$ cat src/rtl/cpu_prog_loader.sv
// Framed nibble-stream loader for the 4-bit CPU's program memory. It holds the CPU until a complete image has been written.
// Optional checksum check: define CPU_PROG_LOADER_CHECKSUM_EN.
//
// state | meaning
// IDLE  | after reset, waiting for start
// LEN   | expecting word count minus 1
// BASE  | expecting first write address
// DATA  | accepting data nibbles; each one is written on the following cycle
// CHK   | expecting checksum nibble (checksum build only)
// DONE  | image loaded, CPU released once the last write has issued
// ERR   | checksum mismatch, CPU stays held (checksum build only)
module cpu_prog_loader #(
  parameter int ADDR_W = 4,
  parameter int DATA_W = 4
) (
  input  logic              clk,
  input  logic              reset,
  input  logic              start,
  input  logic              in_valid,
  input  logic [DATA_W-1:0] in_data,
  output logic              in_ready,
  output logic              mem_we,
  output logic [ADDR_W-1:0] mem_addr,
  output logic [DATA_W-1:0] mem_wdata,
  output logic              cpu_hold,
  output logic              load_done,
  output logic              load_err
);

  localparam logic [2:0] ST_IDLE = 3'd0;
  localparam logic [2:0] ST_LEN  = 3'd1;
  localparam logic [2:0] ST_BASE = 3'd2;
  localparam logic [2:0] ST_DATA = 3'd3;
  localparam logic [2:0] ST_DONE = 3'd4;
`ifdef CPU_PROG_LOADER_CHECKSUM_EN
  localparam logic [2:0] ST_CHK  = 3'd5;
  localparam logic [2:0] ST_ERR  = 3'd6;
`endif

  logic [2:0]        state_q, state_d;
  logic [ADDR_W-1:0] len_q, len_d;
  logic [ADDR_W-1:0] base_q, base_d;
  logic [ADDR_W-1:0] cnt_q, cnt_d;
  logic              we_q, we_d;
  logic [ADDR_W-1:0] addr_q, addr_d;
  logic [DATA_W-1:0] wdata_q, wdata_d;
  logic              hold_q, hold_d;
  logic              done_q, done_d;
`ifdef CPU_PROG_LOADER_CHECKSUM_EN
  logic [DATA_W-1:0] sum_q, sum_d;
  logic              err_q, err_d;
`endif
  logic              ready;
  logic              xfer;

`ifdef CPU_PROG_LOADER_CHECKSUM_EN
  assign ready = (state_q == ST_LEN) || (state_q == ST_BASE) ||
                 (state_q == ST_DATA) || (state_q == ST_CHK);
`else
  assign ready = (state_q == ST_LEN) || (state_q == ST_BASE) || (state_q == ST_DATA);
`endif
  assign xfer = in_valid & ready;

  always_comb begin
    state_d = state_q;
    len_d   = len_q;
    base_d  = base_q;
    cnt_d   = cnt_q;
    we_d    = 1'b0;
    addr_d  = addr_q;
    wdata_d = wdata_q;
    hold_d  = hold_q;
    done_d  = done_q;
`ifdef CPU_PROG_LOADER_CHECKSUM_EN
    sum_d   = sum_q;
    err_d   = err_q;
`endif
    case (state_q)
      ST_IDLE: begin
        if (start) begin
          state_d = ST_LEN;
          hold_d  = 1'b1;
          done_d  = 1'b0;
          cnt_d   = '0;
`ifdef CPU_PROG_LOADER_CHECKSUM_EN
          sum_d   = '0;
          err_d   = 1'b0;
`endif
        end
      end
      ST_LEN: begin
        if (xfer) begin
          len_d   = in_data[ADDR_W-1:0];
          state_d = ST_BASE;
        end
      end
      ST_BASE: begin
        if (xfer) begin
          base_d  = in_data[ADDR_W-1:0];
          state_d = ST_DATA;
        end
      end
      ST_DATA: begin
        if (xfer) begin
          we_d    = 1'b1;
          addr_d  = base_q + cnt_q;
          wdata_d = in_data;
          cnt_d   = cnt_q + 1'b1;
`ifdef CPU_PROG_LOADER_CHECKSUM_EN
          sum_d   = sum_q + in_data;
          if (cnt_q == len_q) state_d = ST_CHK;
`else
          if (cnt_q == len_q) state_d = ST_DONE;
`endif
        end
      end
`ifdef CPU_PROG_LOADER_CHECKSUM_EN
      ST_CHK: begin
        // The last write issued on an earlier cycle, so release may happen on this edge.
        if (xfer) begin
          if (in_data == sum_q) begin
            state_d = ST_DONE;
            done_d  = 1'b1;
            hold_d  = 1'b0;
          end else begin
            state_d = ST_ERR;
            err_d   = 1'b1;
          end
        end
      end
      ST_ERR: begin
        if (start) begin
          state_d = ST_LEN;
          hold_d  = 1'b1;
          done_d  = 1'b0;
          cnt_d   = '0;
          sum_d   = '0;
          err_d   = 1'b0;
        end
      end
`endif
      ST_DONE: begin
        if (start) begin
          state_d = ST_LEN;
          hold_d  = 1'b1;
          done_d  = 1'b0;
          cnt_d   = '0;
`ifdef CPU_PROG_LOADER_CHECKSUM_EN
          sum_d   = '0;
          err_d   = 1'b0;
`endif
        end else if (!done_q) begin
          // Entered straight from DATA: release one cycle later, after the final write cycle.
          done_d = 1'b1;
          hold_d = 1'b0;
        end
      end
      default: state_d = ST_IDLE;
    endcase
  end

  always_ff @(posedge clk or negedge reset) begin
    if (!reset) begin
      state_q <= ST_IDLE;
      len_q   <= '0;
      base_q  <= '0;
      cnt_q   <= '0;
      we_q    <= 1'b0;
      addr_q  <= '0;
      wdata_q <= '0;
      hold_q  <= 1'b1;
      done_q  <= 1'b0;
`ifdef CPU_PROG_LOADER_CHECKSUM_EN
      sum_q   <= '0;
      err_q   <= 1'b0;
`endif
    end else begin
      state_q <= state_d;
      len_q   <= len_d;
      base_q  <= base_d;
      cnt_q   <= cnt_d;
      we_q    <= we_d;
      addr_q  <= addr_d;
      wdata_q <= wdata_d;
      hold_q  <= hold_d;
      done_q  <= done_d;
`ifdef CPU_PROG_LOADER_CHECKSUM_EN
      sum_q   <= sum_d;
      err_q   <= err_d;
`endif
    end
  end

  assign in_ready  = ready;
  assign mem_we    = we_q;
  assign mem_addr  = addr_q;
  assign mem_wdata = wdata_q;
  assign cpu_hold  = hold_q;
  assign load_done = done_q;
`ifdef CPU_PROG_LOADER_CHECKSUM_EN
  assign load_err  = err_q;
`else
  assign load_err  = 1'b0;
`endif

endmodule

$ cat config.mk
export PLATFORM = ihp-sg13g2
export DESIGN_NAME = cpu_prog_loader
export DESIGN_NICKNAME = d
export VERILOG_FILES = /design/src/rtl/cpu_prog_loader.sv
export SDC_FILE = /design/constraint.sdc
export NUM_CORES = 1
export LEC_CHECK = 0
export ABC_AREA = 1
export ABC_CLOCK_PERIOD_IN_PS = 1500
export CELL_PAD_IN_SITES_DETAIL_PLACEMENT = 1
export CELL_PAD_IN_SITES_GLOBAL_PLACEMENT = 1
export CORE_MARGIN = 20
export CORE_UTILIZATION = 51
export CTS_BUF_LIST = sg13g2_buf_16
export CTS_CLUSTER_SIZE = 7
export DETAILED_ROUTE_END_ITERATION = 7
export DONT_BUFFER_PORTS = 1
export HOLD_SLACK_MARGIN = 0.06
export PLACE_DENSITY = 0.95
export SLEW_MARGIN = 15
export SYNTH_ARGS = -nofsm -noshare
export SYNTH_HDL_FRONTEND = slang
export SYNTH_SLANG_ARGS = --single-unit
$ cat constraint.sdc
create_clock -name clk -period 1.5 [get_ports clk]
set_input_delay 0.3 -clock clk [delete_from_list [all_inputs] [get_ports clk]]
set_output_delay 0.3 -clock clk [all_outputs]
set_load 0.02 [all_outputs]
$ cat ihp-sg13g2_excerpts/config.mk
# From ihp-sg13g2/config.mk (excerpt)
# A value set with ?= is a default, which the design's own settings replace.
export DONT_USE_CELLS += \
sg13g2_lgcp_1 \
sg13g2_sighold \
sg13g2_slgcp_1 \
sg13g2_dfrbp_2
export IO_PLACER_V ?= Metal2
export IO_PLACER_H ?= Metal3
export MIN_ROUTING_LAYER    ?= Metal2
export MAX_ROUTING_LAYER    ?= Metal5
$ cat ihp-sg13g2_excerpts/tech.lef
# From ihp-sg13g2/lef/sg13g2_tech.lef (excerpt)
LAYER Metal2
  TYPE ROUTING ;
  DIRECTION VERTICAL ;
  PITCH 0.48 ;
  WIDTH 0.20 ;
END Metal2
LAYER Metal3
  TYPE ROUTING ;
  DIRECTION HORIZONTAL ;
  PITCH 0.42 ;
  WIDTH 0.20 ;
END Metal3
LAYER Metal4
  TYPE ROUTING ;
  DIRECTION VERTICAL ;
  PITCH 0.48 ;
  WIDTH 0.20 ;
END Metal4
LAYER Metal5
  TYPE ROUTING ;
  DIRECTION HORIZONTAL ;
  PITCH 0.42 ;
  WIDTH 0.20 ;
END Metal5
# From ihp-sg13g2/lef/sg13g2_stdcell.lef (excerpt)
SITE CoreSite
  CLASS CORE ;
  SIZE 0.48 BY 3.78 ;
END CoreSite
$ cat ihp-sg13g2_excerpts/setRC.tcl
# From ihp-sg13g2/setRC.tcl (excerpt)
# Resistance in kohm and capacitance in pF, per um of wire. Final timing uses extracted values instead.
set_layer_rc -layer Metal2 -resistance 2.53519E-03 -capacitance 1.69121E-04
set_layer_rc -layer Metal3 -resistance 1.54329E-03 -capacitance 1.82832E-04
set_layer_rc -layer Metal4 -resistance 6.31424E-04 -capacitance 1.66454E-04
set_layer_rc -layer Metal5 -resistance 6.84051E-04 -capacitance 8.57431E-05
set_wire_rc -signal -resistance 2.07259E-03 -capacitance 1.73072E-04
set_wire_rc -clock -resistance 2.48603E-03 -capacitance 1.44812E-04
$ cat ihp-sg13g2_excerpts/cells.lib
/* Excerpt of the cell library that the flow read, with its values unchanged. It holds, for a
   selection of cell families, the type with the most instances after synthesis (run 1). Some cells
   of the worst setup path after synthesis (run 1) are included. Some of that path's arcs have their
   delay table, with only the index points near the path's slews and loads. Of an arc's conditions,
   only those that set its delay on the path are kept. Further tables are examples, with their first
   few index points only. Everything else is left out. */
/* ihp-sg13g2/lib/sg13g2_stdcell_typ_1p20V_25C.lib */
library (sg13g2_stdcell_typ_1p20V_25C) {
  delay_model : table_lookup;
  capacitive_load_unit (1,pf);
  leakage_power_unit : "1pW";
  time_unit : "1ns";
  voltage_unit : "1V";
  nom_temperature : 25;
  nom_voltage : 1.2;
  operating_conditions (sg13g2_stdcell_typ_1p20V_25C) {
    process : 1;
    temperature : 25;
    voltage : 1.2;
  }
  lu_table_template (TIMING_DELAY_7x7ds1) {
    variable_1 : input_net_transition;
    variable_2 : total_output_net_capacitance;
  }
  power_lut_template (passive_POWER_7x1ds1) {
    variable_1 : input_transition_time;
  }
  cell (sg13g2_dfrbpq_1) {
    area : 48.9888;
    cell_leakage_power : 510.516;
    pin (Q) {
      direction : "output";
      function : "IQ";
      max_capacitance : 0.3;
      timing () {
        related_pin : "CLK";
        timing_sense : non_unate;
        timing_type : rising_edge;
        cell_fall (TIMING_DELAY_7x7ds1) {
          index_1 ("0.0186, 0.0966");
          index_2 ("0.001, 0.0234, 0.039");
          values ( \
            "0.154285, 0.209118, 0.243731", \
            "0.191894, 0.246853, 0.281603" \
          );
        }
      }
    }
    pin (CLK) {
      direction : "input";
      capacitance : 0.00276968;
      internal_power () {
        rise_power (passive_POWER_7x1ds1) {
          index_1 ("0.0186, 0.0966, 0.174");
          values ( \
            "0.0110468, 0.0106605, 0.0106869" \
          );
        }
      }
    }
    pin (D) {
      direction : "input";
      capacitance : 0.00141962;
    }
    pin (RESET_B) {
      direction : "input";
      capacitance : 0.00508666;
    }
    ff (IQ,IQN) {
      clear : "RESET_B'";
      clocked_on : "CLK";
      next_state : "D";
    }
  }
  cell (sg13g2_inv_1) {
    area : 5.4432;
    cell_leakage_power : 63.0032;
    pin (Y) {
      direction : "output";
      function : "!(A)";
      max_capacitance : 0.3;
      timing () {
        related_pin : "A";
        timing_sense : negative_unate;
        timing_type : combinational;
        cell_rise (TIMING_DELAY_7x7ds1) {
          index_1 ("0.0186, 0.0966");
          index_2 ("0.001, 0.0234");
          values ( \
            "0.0205647, 0.0848969", \
            "0.0398334, 0.127379" \
          );
        }
      }
    }
    pin (A) {
      direction : "input";
      capacitance : 0.00286745;
    }
  }
  cell (sg13g2_nand2_1) {
    area : 7.2576;
    cell_leakage_power : 81.2456;
    pin (Y) {
      direction : "output";
      function : "!(A*B)";
      max_capacitance : 0.3;
      timing () {
        related_pin : "A";
        timing_sense : negative_unate;
        timing_type : combinational;
        cell_rise (TIMING_DELAY_7x7ds1) {
          index_1 ("0.0186, 0.0966, 0.174");
          index_2 ("0.001, 0.0234, 0.039");
          values ( \
            "0.022718, 0.0868603, 0.130096", \
            "0.0437056, 0.129513, 0.174291", \
            "0.0541793, 0.163308, 0.213434" \
          );
        }
      }
    }
    pin (A) {
      direction : "input";
      capacitance : 0.00288593;
    }
    pin (B) {
      direction : "input";
      capacitance : 0.00297812;
    }
  }
  cell (sg13g2_nor2_1) {
    area : 7.2576;
    cell_leakage_power : 82.9235;
    pin (Y) {
      direction : "output";
      function : "!(A+B)";
      max_capacitance : 0.3;
    }
    pin (A) {
      direction : "input";
      capacitance : 0.00304068;
    }
    pin (B) {
      direction : "input";
      capacitance : 0.00291906;
    }
  }
  cell (sg13g2_nor2_2) {
    area : 10.8864;
    pin (Y) {
      direction : "output";
      function : "!(A+B)";
      max_capacitance : 0.3;
      timing () {
        related_pin : "B";
        timing_sense : negative_unate;
        timing_type : combinational;
        cell_rise (TIMING_DELAY_7x7ds1) {
          index_1 ("0.0186, 0.0966, 0.174");
          index_2 ("0.0234, 0.039, 0.0648");
          values ( \
            "0.0993172, 0.144975, 0.219761", \
            "0.133242, 0.179925, 0.255235", \
            "0.161613, 0.212425, 0.289809" \
          );
        }
      }
    }
    pin (A) {
      direction : "input";
      capacitance : 0.00580332;
    }
    pin (B) {
      direction : "input";
      capacitance : 0.00560432;
    }
  }
  cell (sg13g2_o21ai_1) {
    area : 9.072;
    cell_leakage_power : 126.64;
    pin (Y) {
      direction : "output";
      function : "!((A1+A2)*B1)";
      max_capacitance : 0.3;
      timing () {
        related_pin : "B1";
        timing_sense : negative_unate;
        timing_type : combinational;
        when : "(!A1 * A2)";
        cell_fall (TIMING_DELAY_7x7ds1) {
          index_1 ("0.0186, 0.0966, 0.174");
          index_2 ("0.001, 0.0234");
          values ( \
            "0.0305325, 0.125421", \
            "0.0513187, 0.164905", \
            "0.0623565, 0.198658" \
          );
        }
      }
    }
    pin (A1) {
      direction : "input";
      capacitance : 0.00337155;
    }
    pin (A2) {
      direction : "input";
      capacitance : 0.0033406;
    }
    pin (B1) {
      direction : "input";
      capacitance : 0.00320963;
    }
  }
}
The excerpt's cells in the synthesized netlist (run 1)
Instances and area: nand2_1 (number 28, area 203.2 sq um); dfrbpq_1 (number 26, area 1273.7 sq um); inv_1 (number 17, area 92.5 sq um); o21ai_1 (number 13, area 117.9 sq um); nor2_1 (number 13, area 94.3 sq um); nor2_2 (number 4, area 43.5 sq um); types not in the excerpt (14) (number 40, area 417.3 sq um); total (number 141, area 2242.6 sq um).

Cell delays on the worst setup path before layout (run 1)
No wires, ideal clock.

Kind: reg2reg. Clock arrival at the launching flip-flop: 0.0000 ns.

Arc by arc: dfrbpq_1 (arc CLK to Q, transitions rise to fall, input slew 0.0000 ns, load 0.0205 pF, cell delay 0.1930 ns, output arrival 0.1930 ns); inv_2 (arc A to Y, transitions fall to rise, input slew 0.0703 ns, load 0.0060 pF, cell delay 0.0376 ns, output arrival 0.2305 ns); nand3_1 (arc A to Y, transitions rise to fall, input slew 0.0295 ns, load 0.0148 pF, cell delay 0.1327 ns, output arrival 0.3632 ns); nor2_2 (arc B to Y, transitions fall to rise, input slew 0.1462 ns, load 0.0294 pF, cell delay 0.1704 ns, output arrival 0.5336 ns); nor2_2 (arc B to Y, transitions rise to fall, input slew 0.1527 ns, load 0.0170 pF, cell delay 0.0885 ns, output arrival 0.6221 ns); inv_1 (arc A to Y, transitions fall to rise, input slew 0.0614 ns, load 0.0033 pF, cell delay 0.0390 ns, output arrival 0.6611 ns); o21ai_1 (arc B1 to Y, transitions rise to fall, input slew 0.0305 ns, load 0.0051 pF, cell delay 0.0515 ns, output arrival 0.7126 ns); nand2_1 (arc A to Y, transitions fall to rise, input slew 0.0562 ns, load 0.0033 pF, cell delay 0.0405 ns, output arrival 0.7531 ns); o21ai_1 (arc B1 to Y, transitions rise to fall, input slew 0.0348 ns, load 0.0014 pF, cell delay 0.0367 ns, output arrival 0.7898 ns).

Data arrival time: 0.7898 ns. Data required time: 1.3760 ns. Path slack: 0.5862 ns.

==> out/metrics.cfg, run 1 <==
[place]
gp_congestion=0.495
dp.final_hpwl_mm=3.00
portBuffers=0

[power]
intPower_uw=2080
peakVddDrop_uv=11400
p_seq_frac=0.550
switchingPower_uw=792
swShare=0.276
comb_power_share=0.212
p_leak_uw=0.0929
power_density_nw_per_um2=1160
clkPwrFrac=0.238

[critical_path]
worstPathRequired_ns=1.51
path_class=flip-flop to flip-flop
start_kind=flip-flop
path_max_fanout=8
cp-end-kind=flip-flop
cp_data_arrival_time_ns=1.08

[timing]
slew_viol_final=0
setup_viol=0
fmax_ghz=0.929
drv_fanout=0
worstMarginPinSlew_ns=0.240
fin_crit_sh=0.717
finalSetupTns_ns=0
grt_setup_unrepaired=false
slew_headroom=0.904
worst_clock_skew_ns=0.00112
fin_crit_ns=1.08
finalHoldViolations=0

[grt]
grt_use_total=0.0533
grt_max_degree=27
grt_pass1_wl_mm=6.29
antenna_found_initial=0
grt-ovfl-total=0
grt_pass1_vias=975

[final_layout]
layout_common_cells=28 x nand2_1, 26 x dfrbpq_1, 19 x inv_1, 13 x nor2_1, 13 x o21ai_1
drive_gt1_frac=0.0743
nNetsFinal=156
antenna_cells=0
layout.cells.most_common=nand2_1
syn2layout_area_growth_pct=10.5
final_util=0.623

[yosys]
synth_area_um2=2240
synth_ff_type=dfrbpq_1
syn_avg_cell_area_um2=15.9
yosys_warnings=1
synthCells=141
yosys.cell_types.count=20
ys_ff_latch=26
seq_area_frac_synth=0.568
syn_nets=149

[floorplanning]
placementRows=16
ioPinCount=21
core_area_um2=3980
start_util=0.564
fp.dieArea_um2=11300
taps=0
die_w_um=106
die_h_um=106

[clock_network]
cts_sinks=26
cts_buffer_depth=2
ctsHoldBuffers=0
cts_buffers=5
htreeDepth=2
cts_setup_buffers=0
cts_tree=built
ctsRootBufferMaster=buf_16
clock_latency_ns=0.13
cts_resized=0
cts.reportedPaths.clkPinSlew_ns=0.02

[detailed_routing]
vias=947
wl_metal4_um=123
antenna_left=0
wl_mm=3.86
drtIter0Drc=79
metal2_length_mm=2.16
wl_metal3_mm=1.58
firstDrtPassIters=4
via_per_inst=6.40
post_drt_wl_per_cell_um=26.1
drcViolationCount=0

[outcome]
run_status=finished, final reports clean

[run]
maxCapViolations=0

[hold_path]
hold_path.class=input port to async pin

[sequential cells by signal, summed over array words and instances (netlist names)]
name / cells
state_q: 3
load_done: 1
len_q: 4
cpu_hold: 1
base_q: 4
mem_addr: 4
mem_we: 1
cnt_q: 4
mem_wdata: 4
[power groups by stage]
stage	Combinational [uW]	Clock (uW)	Sequential, uW
final	608	682	1580
after global routing	695	718	1610
after CTS	612	692	1590
after detailed placement	605	0	1590
after global placement	552	0	1580
after floorplan	480	0	1530
[Yosys cell counts (2+ instances only)]
library cell,count,area (um2)
o21ai_1,13,118
dfrbpq_1,26,1270
nor3_1,3,27.2
nor2_2,4,43.5
nand3_1,7,63.5
a21oi_1,10,90.7
nor2b_1,2,18.1
xor2_1,2,29.0
nand2b_1,2,18.1
nand3b_1,2,25.4
inv_1,17,92.5
nand2_1,28,203
nor2_1,13,94.3
xnor2_1,6,87.1
[worst max-delay path: stages, from the launching register on]
cell and delay, ns:
dfrbpq_1 0.23, nand3_1 0.21, nor2_2 0.17, buf_1 0.20, nor2_1 0.06, a21oi_1 0.07
[path summary, 6_finish.rpt]
kind / slack [ns] / depth (start not counted) / end / start
max in group asynchronous: 1.21 / 0 / cnt_q[0]$_DFFE_PN0P_ / reset
setup / recovery: 0.42 / 5 / mem_wdata[0]$_DFFE_PN0P_ / state_q[0]$_DFFE_PN0P_
hold / removal: 0.26 / 0 / mem_wdata[1]$_DFFE_PN0P_ / reset
hold reg to reg: 0.30 / 2 / len_q[2]$_DFFE_PN0P_ / len_q[2]$_DFFE_PN0P_
setup reg to reg: 0.42 / 5 / mem_wdata[0]$_DFFE_PN0P_ / state_q[0]$_DFFE_PN0P_
min in group clk: 0.30 / 2 / len_q[2]$_DFFE_PN0P_ / len_q[2]$_DFFE_PN0P_
[cell families (layout without fill, tap and decap cells)]
logic type | Yosys count | in the layout | synth area share
AO/OA/AOI/OAI | 24 | 24 | 0.0979
XOR/XNOR | 8 | 8 | 0.0518
buffers and inverters | 20 | 27 | 0.0518
flip-flops | 26 | 26 | 0.568
other | 1 | 1 | 0.00324
AND/OR/NAND/NOR | 62 | 62 | 0.227
[area by class of cell]
cell class	instances	area, um2
clock buffers	5	227
clock inverters	2	10.9
fillers	252	1500
inverters	18	99.8
multi-input cells	94	846
flip-flops and latches	26	1270
tie cells	1	7.26
repair buffers	2	14.5
[routing by layer]
metal | GRT usage | up-vias | part of all wire
Metal3 | 0.0783 | 26 | 0.41
Metal4 | 0 | 0 | 0.032
Metal2 | 0.143 | 436 | 0.56
Metal1 | - | 485 | -
Metal5 | 0 | - | 0
[per-stage QoR]
step / setup WS (ns) / power [uW] / cells / hold WS (ns) / instance area, um2
floorplan: 0.586 / 2010 / 141 / 0.276 / 2240
global placement: 0.524 / 2130 / 141 / 0.287 / 2240
detailed placement: 0.441 / 2200 / 141 / 0.294 / 2240
CTS: 0.422 / 2890 / 148 / 0.263 / 2480
global route: 0.312 / 3030 / 148 / 0.260 / 2480
finish: 0.424 / 2870 / 148 / 0.263 / 2480
No activity file was read; power rests on OpenSTA's default activity.
==> run 2, diff against run 1 <==
- ABC_AREA: 1 -> 0
- ABC_CLOCK_PERIOD_IN_PS: 1500 -> 900
- CORE_ASPECT_RATIO: not set -> 1.25
- CORE_UTILIZATION: 51 -> 45
- PLACE_DENSITY: 0.95 -> 0.87
- clock period: 1.5 -> 0.9 ns (I/O delays scaled with it)
==> run 2 against run 1 <==
Compared with the run above: the flow now finishes with violations (negative setup slack); combinational power rose to 3.3 times the previous value; cell count up 4.1%; design area up 16%; highest routed layer unchanged; fmax up 1.4%.
==> out/metrics.cfg, run 2 <==
[outcome]
run_status=finished, violations left
violations=negative setup slack

[yosys]
syn_avg_cell_area_um2=20.7  ; +30%
ys_ff_latch=26  ; unchanged
synth.most_common_cell=dfrbpq_1
syn_nets=115  ; -23%
synth_ff_type=dfrbpq_1
synthCells=107  ; -24%
synth_area_um2=2210  ; -1.4%
synth_common_cells=26 x dfrbpq_1, 17 x mux2_1, 9 x a21oi_1, 9 x nor2_1, 7 x inv_1
yosys.cell_types.count=22  ; +10%
yosys_warnings=1  ; unchanged
seq_area_frac_synth=0.576  ; +0.00793
synth_area_leaders=dfrbpq_1 58%, mux2_1 14%, xnor2_1 3.9%
synth_area_leader_cell=dfrbpq_1
yosysTopAreaCellShare=0.576  ; +0.00793

[floorplanning]
core_area_um2=4720  ; +19%
fp.dieArea_um2=12200  ; +7.6%
placementRows=20  ; +4
die_h_um=118  ; +11%
start_util=0.469  ; -0.0950
ioPinCount=21  ; unchanged
taps=0  ; unchanged
die_w_um=103  ; -3.4%

[power]
power_density_nw_per_um2=2060  ; +78%
intPower_uw=4270  ; +110%
p_seq_frac=0.466  ; -0.084
switchingPower_uw=1640  ; +110%
peakVddDrop_uv=16500  ; +45%
swShare=0.278  ; +0.00168
clkPwrFrac=0.196  ; -0.042
p_leak_uw=0.123  ; +33%
comb_power_share=0.338  ; +0.126

[timing]
setup_ws_ns=-0.161  ; -0.585 ns
hold_ws_ns=0.142  ; -0.121 ns
fin_crit_sh=1.18  ; +0.462
worstMarginPinSlew_ns=0.168  ; -0.0727 ns
grt_setup_unrepaired=true
fmax_ghz=0.943  ; +1.4%
drv_fanout=0  ; unchanged
slew_viol_final=0  ; unchanged
finalHoldViolations=0  ; unchanged
finalSetupTns_ns=-1.30  ; -1.30 ns
worst_clock_skew_ns=0.00216  ; +0.00104 ns
slew_headroom=0.933  ; +0.0290
setup_viol=19  ; +19
fin_crit_ns=1.06  ; -0.0149 ns

[clock_network]
clock_latency_ns=0.14  ; about the same
cts_sinks=26  ; unchanged
cts_buffer_depth=2  ; unchanged
cts.reportedPaths.clkPinSlew_ns=0.02  ; about the same
cts_buffers=5  ; unchanged
cts_tree=built
ctsRootBufferMaster=buf_16
htreeDepth=2  ; unchanged
ctsHoldBuffers=0  ; unchanged

[detailed_routing]
firstDrtPassIters=4  ; unchanged
vias=958  ; +1.2%
wl_mm=4.64  ; +20%
post_drt_wl_per_cell_um=30.1  ; +15%
via_per_inst=6.22  ; -2.8%
metal2_length_mm=2.91  ; +35%
wl_metal4_um=88  ; -28%
antenna_left=0  ; unchanged
drtIter0Drc=81  ; +2.5%
drcViolationCount=0  ; unchanged
wl_metal3_mm=1.64  ; +3.7%
top_layer=Metal4

[critical_path]
reg2reg_to=cnt_q[2]$_DFFE_PN0P_
path_max_fanout=3  ; -5
cp_top_family=simple AND/OR/NAND/NOR gates
cp_common_cell=nand3b_1
cp_data_arrival_time_ns=1.07  ; about the same
cpPeakStageDelay_ns=0.19  ; -0.04 ns
rrSetupSlack_ns=-0.16  ; -0.59 ns
critical_path.slowest_cell=dfrbpq_2
worstPathRequired_ns=0.91  ; -0.60 ns
path_class=flip-flop to flip-flop
start_kind=flip-flop
critical_path_buf_inv_count=1  ; unchanged
startpoint=state_q[1]$_DFFE_PN0P_
path_cells=nand3b_1 -> nor2_2 -> o21ai_1 -> buf_2 -> nand3b_1 -> a21oi_2
cp-end-kind=flip-flop
r2r_start=state_q[1]$_DFFE_PN0P_
worst_r2r_path_depth=6  ; +1
cp-endpoint=cnt_q[2]$_DFFE_PN0P_
cp.depth=6  ; +1

[place]
placed_cells=129  ; -8.5%
portBuffers=0  ; unchanged
place_area_um2=2400  ; +7.2%
dp.final_hpwl_mm=3.19  ; +6.4%
gp_congestion=0.494  ; -0.22%
dp_worst_setup_slack_ns=-0.144  ; -0.586 ns

[final_layout]
antenna_cells=0  ; unchanged
drive_gt1_frac=0.240  ; +0.166
fillCellCount=284  ; +13%
layout.cells.most_common=buf_1
seqCellArea_um2=1280  ; +0.85%
design_area_um2=2870  ; +16%
final_cells=154  ; +4.1%
nNetsFinal=161  ; +3.2%
syn2layout_area_growth_pct=29.7
multiInputGateArea_um2=933  ; +10%
layout_common_cells=29 x buf_1, 20 x dfrbpq_1, 17 x mux2_1, 10 x inv_1, 10 x buf_2

[grt]
grt-ovfl-total=0  ; unchanged
grt_pass1_wl_mm=6.68  ; +6.2%
antenna_found_initial=0  ; unchanged
grt_max_degree=27  ; unchanged
grt_pass1_vias=921  ; -5.5%
grt_use_total=0.0528  ; -0.000467

[hold_path]
hold_path.class=input port to async pin

[run]
maxCapViolations=0  ; unchanged

run 2: changes by cell type in the layout (fill, tap and decap cells not counted), moves of 4 or more:
cell / change
dfrbpq_2: +6
o21ai_1: -9
a21oi_1: -6
a21oi_2: +5
buf_2: +10
buf_1: +27
inv_1: -9
mux2_1: +17
dfrbpq_1: -6
nand2_1: -26
nor2_1: -6
nand3_1: -6
xor2_1: +4
run 2: power groups by stage:
stage	sequential (uW)	combinational, uW	clock, uW
after floorplan	2720	1090	0
after global placement	2740	1490	0
after detailed placement	2770	1620	0
after CTS	2770	1790	1170
after global routing	2810	2180	1220
final	2760	2000	1160
run 2: metrics by stage:
stage	util	total power [uW]
6_report	0.608	5910
3_3_place_gp	0.509	4230
3_5_place_dp	0.509	4390
2_1_floorplan	-	3810
4_1_cts	0.584	5740
5_1_grt	0.608	6200
run 2: area by class of cell:
cell class                 count  area share
sequential                    26       0.448
multi-input combinational     70       0.325
timing repair buffer          42       0.127
clock buffer                   5      0.0791
inverter                       7      0.0133
clock inverter                 3     0.00569
tie                            1     0.00253
run 2: worst reg2reg max path, stage delays in order, from the launching register on:
cell	delay (ns)
dfrbpq_2	0.19
nand3b_1	0.14
nor2_2	0.10
o21ai_1	0.10
buf_2	0.11
nand3b_1	0.19
a21oi_2	0.12
run 2: routing by layer:
metal,vias to the layer above,track usage
Metal4,0,0
Metal2,463,0.161
Metal3,20,0.0645
Metal5,-,0
Metal1,475,-
run 2: cells by family (layout without fill, tap and decap cells):
group	after synthesis	count (layout)	synth area share
AOI/OAI and AO/OA	15	15	0.0631
xor gates and xnor gates	12	12	0.0788
other	1	1	0.00328
DFF	26	26	0.576
and+or+nand+nor	26	26	0.108
buffers and inverters	10	57	0.0312
muxes	17	17	0.139
run 2: worst min-delay path by stage:
| stage | startpoint | to | cells after the start |
|---|---|---|---|
| after floorplan | reset | base_q[0]$_DFFE_PN0P_ | 0 |
| final | reset | cpu_hold$_DFFE_PN1P_ | 0 |
| after CTS | reset | cpu_hold$_DFFE_PN1P_ | 0 |
| after global routing | reset | cpu_hold$_DFFE_PN1P_ | 0 |
| after detailed placement | reset | cpu_hold$_DFFE_PN1P_ | 0 |
| after global placement | reset | cnt_q[0]$_DFFE_PN0P_ | 0 |
run 2: timing repair:
action | 4_1_cts | 5_1_grt
pin swaps | 10 | 13
gates resized for setup | 15 | 10
setup buffers | 9 | 10
gates cloned | 0 | 0
hold endpoints to repair | 0 | 0
setup endpoints to repair | 22 | 23
==> run 3, diff against run 2 <==
- SKIP_CTS_REPAIR_TIMING: not set -> 1
==> run 3 against run 2 <==
Compared with the run above: the flow still finishes with violations (negative setup slack); global-route usage down 0.22 points; power is 0.53% lower; register-to-register slack about the same; wire length is 3.8% lower; hold slack is essentially flat; flip-flop and latch count unchanged; largest cell class unchanged; largest power group unchanged.
==> out/metrics.cfg, run 3 (synthesized netlist as in run 2, its figures left out) <==
[final_layout]
drive_gt1_frac=0.236  ; -0.00415
multiInputGateArea_um2=916  ; -1.8%
layout_common_cells=20 x dfrbpq_1, 20 x buf_1, 17 x mux2_1, 10 x inv_1, 7 x buf_2
antenna_cells=0  ; unchanged
design_area_um2=2830  ; -1.4%
nNetsFinal=151  ; -6.2%
syn2layout_area_growth_pct=27.9
final_util=0.600  ; -0.00846
seqCellArea_um2=1280  ; unchanged
fillCellCount=288  ; +1.4%

[grt]
metal2_usage=0.154  ; -0.00732
grt_max_degree=27  ; unchanged
grt_pass1_vias=868  ; -5.8%
antenna_found_initial=0  ; unchanged
gr-usage-metal3=0.0624  ; -0.00207
grt_use_total=0.0507  ; -0.00215
grt-ovfl-total=0  ; unchanged
use_metal4=0  ; unchanged
grt_pass1_wl_mm=6.36  ; -4.8%
top_usage_layer=Metal2

[detailed_routing]
via_per_inst=6.32  ; +1.6%
antenna_left=0  ; unchanged
post_drt_wl_per_cell_um=31.0  ; +2.9%
firstDrtPassIters=4  ; unchanged
wl_mm=4.46  ; -3.8%
drtIter0Drc=52  ; -36%
drcViolationCount=0  ; unchanged
vias=910  ; -5.0%

[critical_path]
start_kind=flip-flop
worstPathRequired_ns=0.91  ; about the same
path_max_fanout=5  ; +2
cp-endpoint=cnt_q[2]$_DFFE_PN0P_
cp-end-kind=flip-flop
worst_r2r_path_depth=6  ; unchanged
startpoint=state_q[0]$_DFFE_PN0P_
r2r_start=state_q[0]$_DFFE_PN0P_
rrSetupSlack_ns=-0.16  ; about the same
reg2reg_to=cnt_q[2]$_DFFE_PN0P_
path_class=flip-flop to flip-flop
cp_data_arrival_time_ns=1.07  ; about the same

[clock_network]
htreeDepth=2  ; unchanged
cts_buffers=5  ; unchanged
cts_buffer_depth=2  ; unchanged
cts_sinks=26  ; unchanged
cts_tree=built
clock_latency_ns=0.14  ; about the same
cts.reportedPaths.clkPinSlew_ns=0.02  ; about the same
ctsRootBufferMaster=buf_16

[outcome]
violations=negative setup slack
run_status=finished, violations left

[hold_path]
hold_path.class=input port to async pin

[place]
dp_worst_setup_slack_ns=-0.144  ; unchanged
dp.final_hpwl_mm=3.19  ; unchanged
portBuffers=0  ; unchanged
place_area_um2=2400  ; unchanged
gp_congestion=0.494  ; unchanged

[timing]
fin_crit_sh=1.18  ; +0.00252
worst_clock_skew_ns=0.00213  ; -0.0000273 ns
setup_ws_ns=-0.163  ; -0.00227 ns
finalHoldViolations=0  ; unchanged
grt_setup_unrepaired=true
fmax_ghz=0.941  ; -0.21%
slew_viol_final=0  ; unchanged
drv_fanout=0  ; unchanged
setup_viol=16  ; -3
slew_headroom=0.925  ; -0.00771
fin_crit_ns=1.06  ; +0.00227 ns
worstMarginPinSlew_ns=0.187  ; +0.0193 ns

[floorplanning]
taps=0  ; unchanged
placementRows=20  ; unchanged
ioPinCount=21  ; unchanged
core_area_um2=4720  ; unchanged
start_util=0.469  ; unchanged
die_w_um=103  ; unchanged
die_h_um=118  ; unchanged
fp.dieArea_um2=12200  ; unchanged

[power]
clkPwrFrac=0.197  ; about the same
p_seq_frac=0.472  ; +0.006
power_density_nw_per_um2=2080  ; +0.87%
comb_power_share=0.331  ; -0.007
peakVddDrop_uv=13800  ; -17%
swShare=0.274  ; -0.00376
intPower_uw=4270  ; about the same
p_leak_uw=0.126  ; +1.9%
power_uw=5880  ; -0.53%
switchingPower_uw=1610  ; -1.9%

[run]
maxCapViolations=0  ; unchanged

## run 3: worst min-delay path by stage
stage	from	cells after the start	end	slack, ns
after global routing	reset	0	cpu_hold$_DFFE_PN1P_	0.13
final	reset	0	cpu_hold$_DFFE_PN1P_	0.14
after CTS	reset	0	cpu_hold$_DFFE_PN1P_	0.14
after floorplan	reset	0	base_q[0]$_DFFE_PN0P_	0.28
after detailed placement	reset	0	cpu_hold$_DFFE_PN1P_	0.29
after global placement	reset	0	cnt_q[0]$_DFFE_PN0P_	0.29
## run 3: critical path: stages, from the launching register on
cell      delay (ns)
dfrbpq_2        0.21
nand3b_1        0.14
nor2_2          0.09
o21ai_1         0.10
buf_2           0.11
nand3b_1        0.19
a21oi_2         0.10
## run 3: metal layers
| layer | vias to the layer above | routed length (um) |
|---|---|---|
| Metal5 | - | 0 |
| Metal3 | 15 | 1590 |
| Metal2 | 435 | 2810 |
| Metal1 | 460 | - |
| Metal4 | 0 | 65 |
## run 3: power groups by stage
stage	Clock, uW	Combinational, uW	Sequential (uW)
global route	1210	2100	2830
CTS	1170	1640	2760
finish	1160	1940	2780
floorplan	0	1090	2720
global placement	0	1490	2740
detailed placement	0	1620	2770
## run 3: layout make-up
cell class,count,share of cell area
flip-flops and latches,26,0.454
multi-input cells,70,0.324
repair buffers,32,0.120
clock buffers,5,0.0802
inverters,7,0.0135
clock inverters,3,0.00577
tie cells,1,0.00257
## run 3: metrics by stage
step                setup TNS (ns)  std cells  hold WS, ns
finish                       -1.21        144        0.142
global route                 -2.16        144        0.133
CTS                          -1.56        137        0.144
detailed placement           -1.18        129        0.291
global placement            -0.325        129        0.289
floorplan                   -0.723        107        0.277
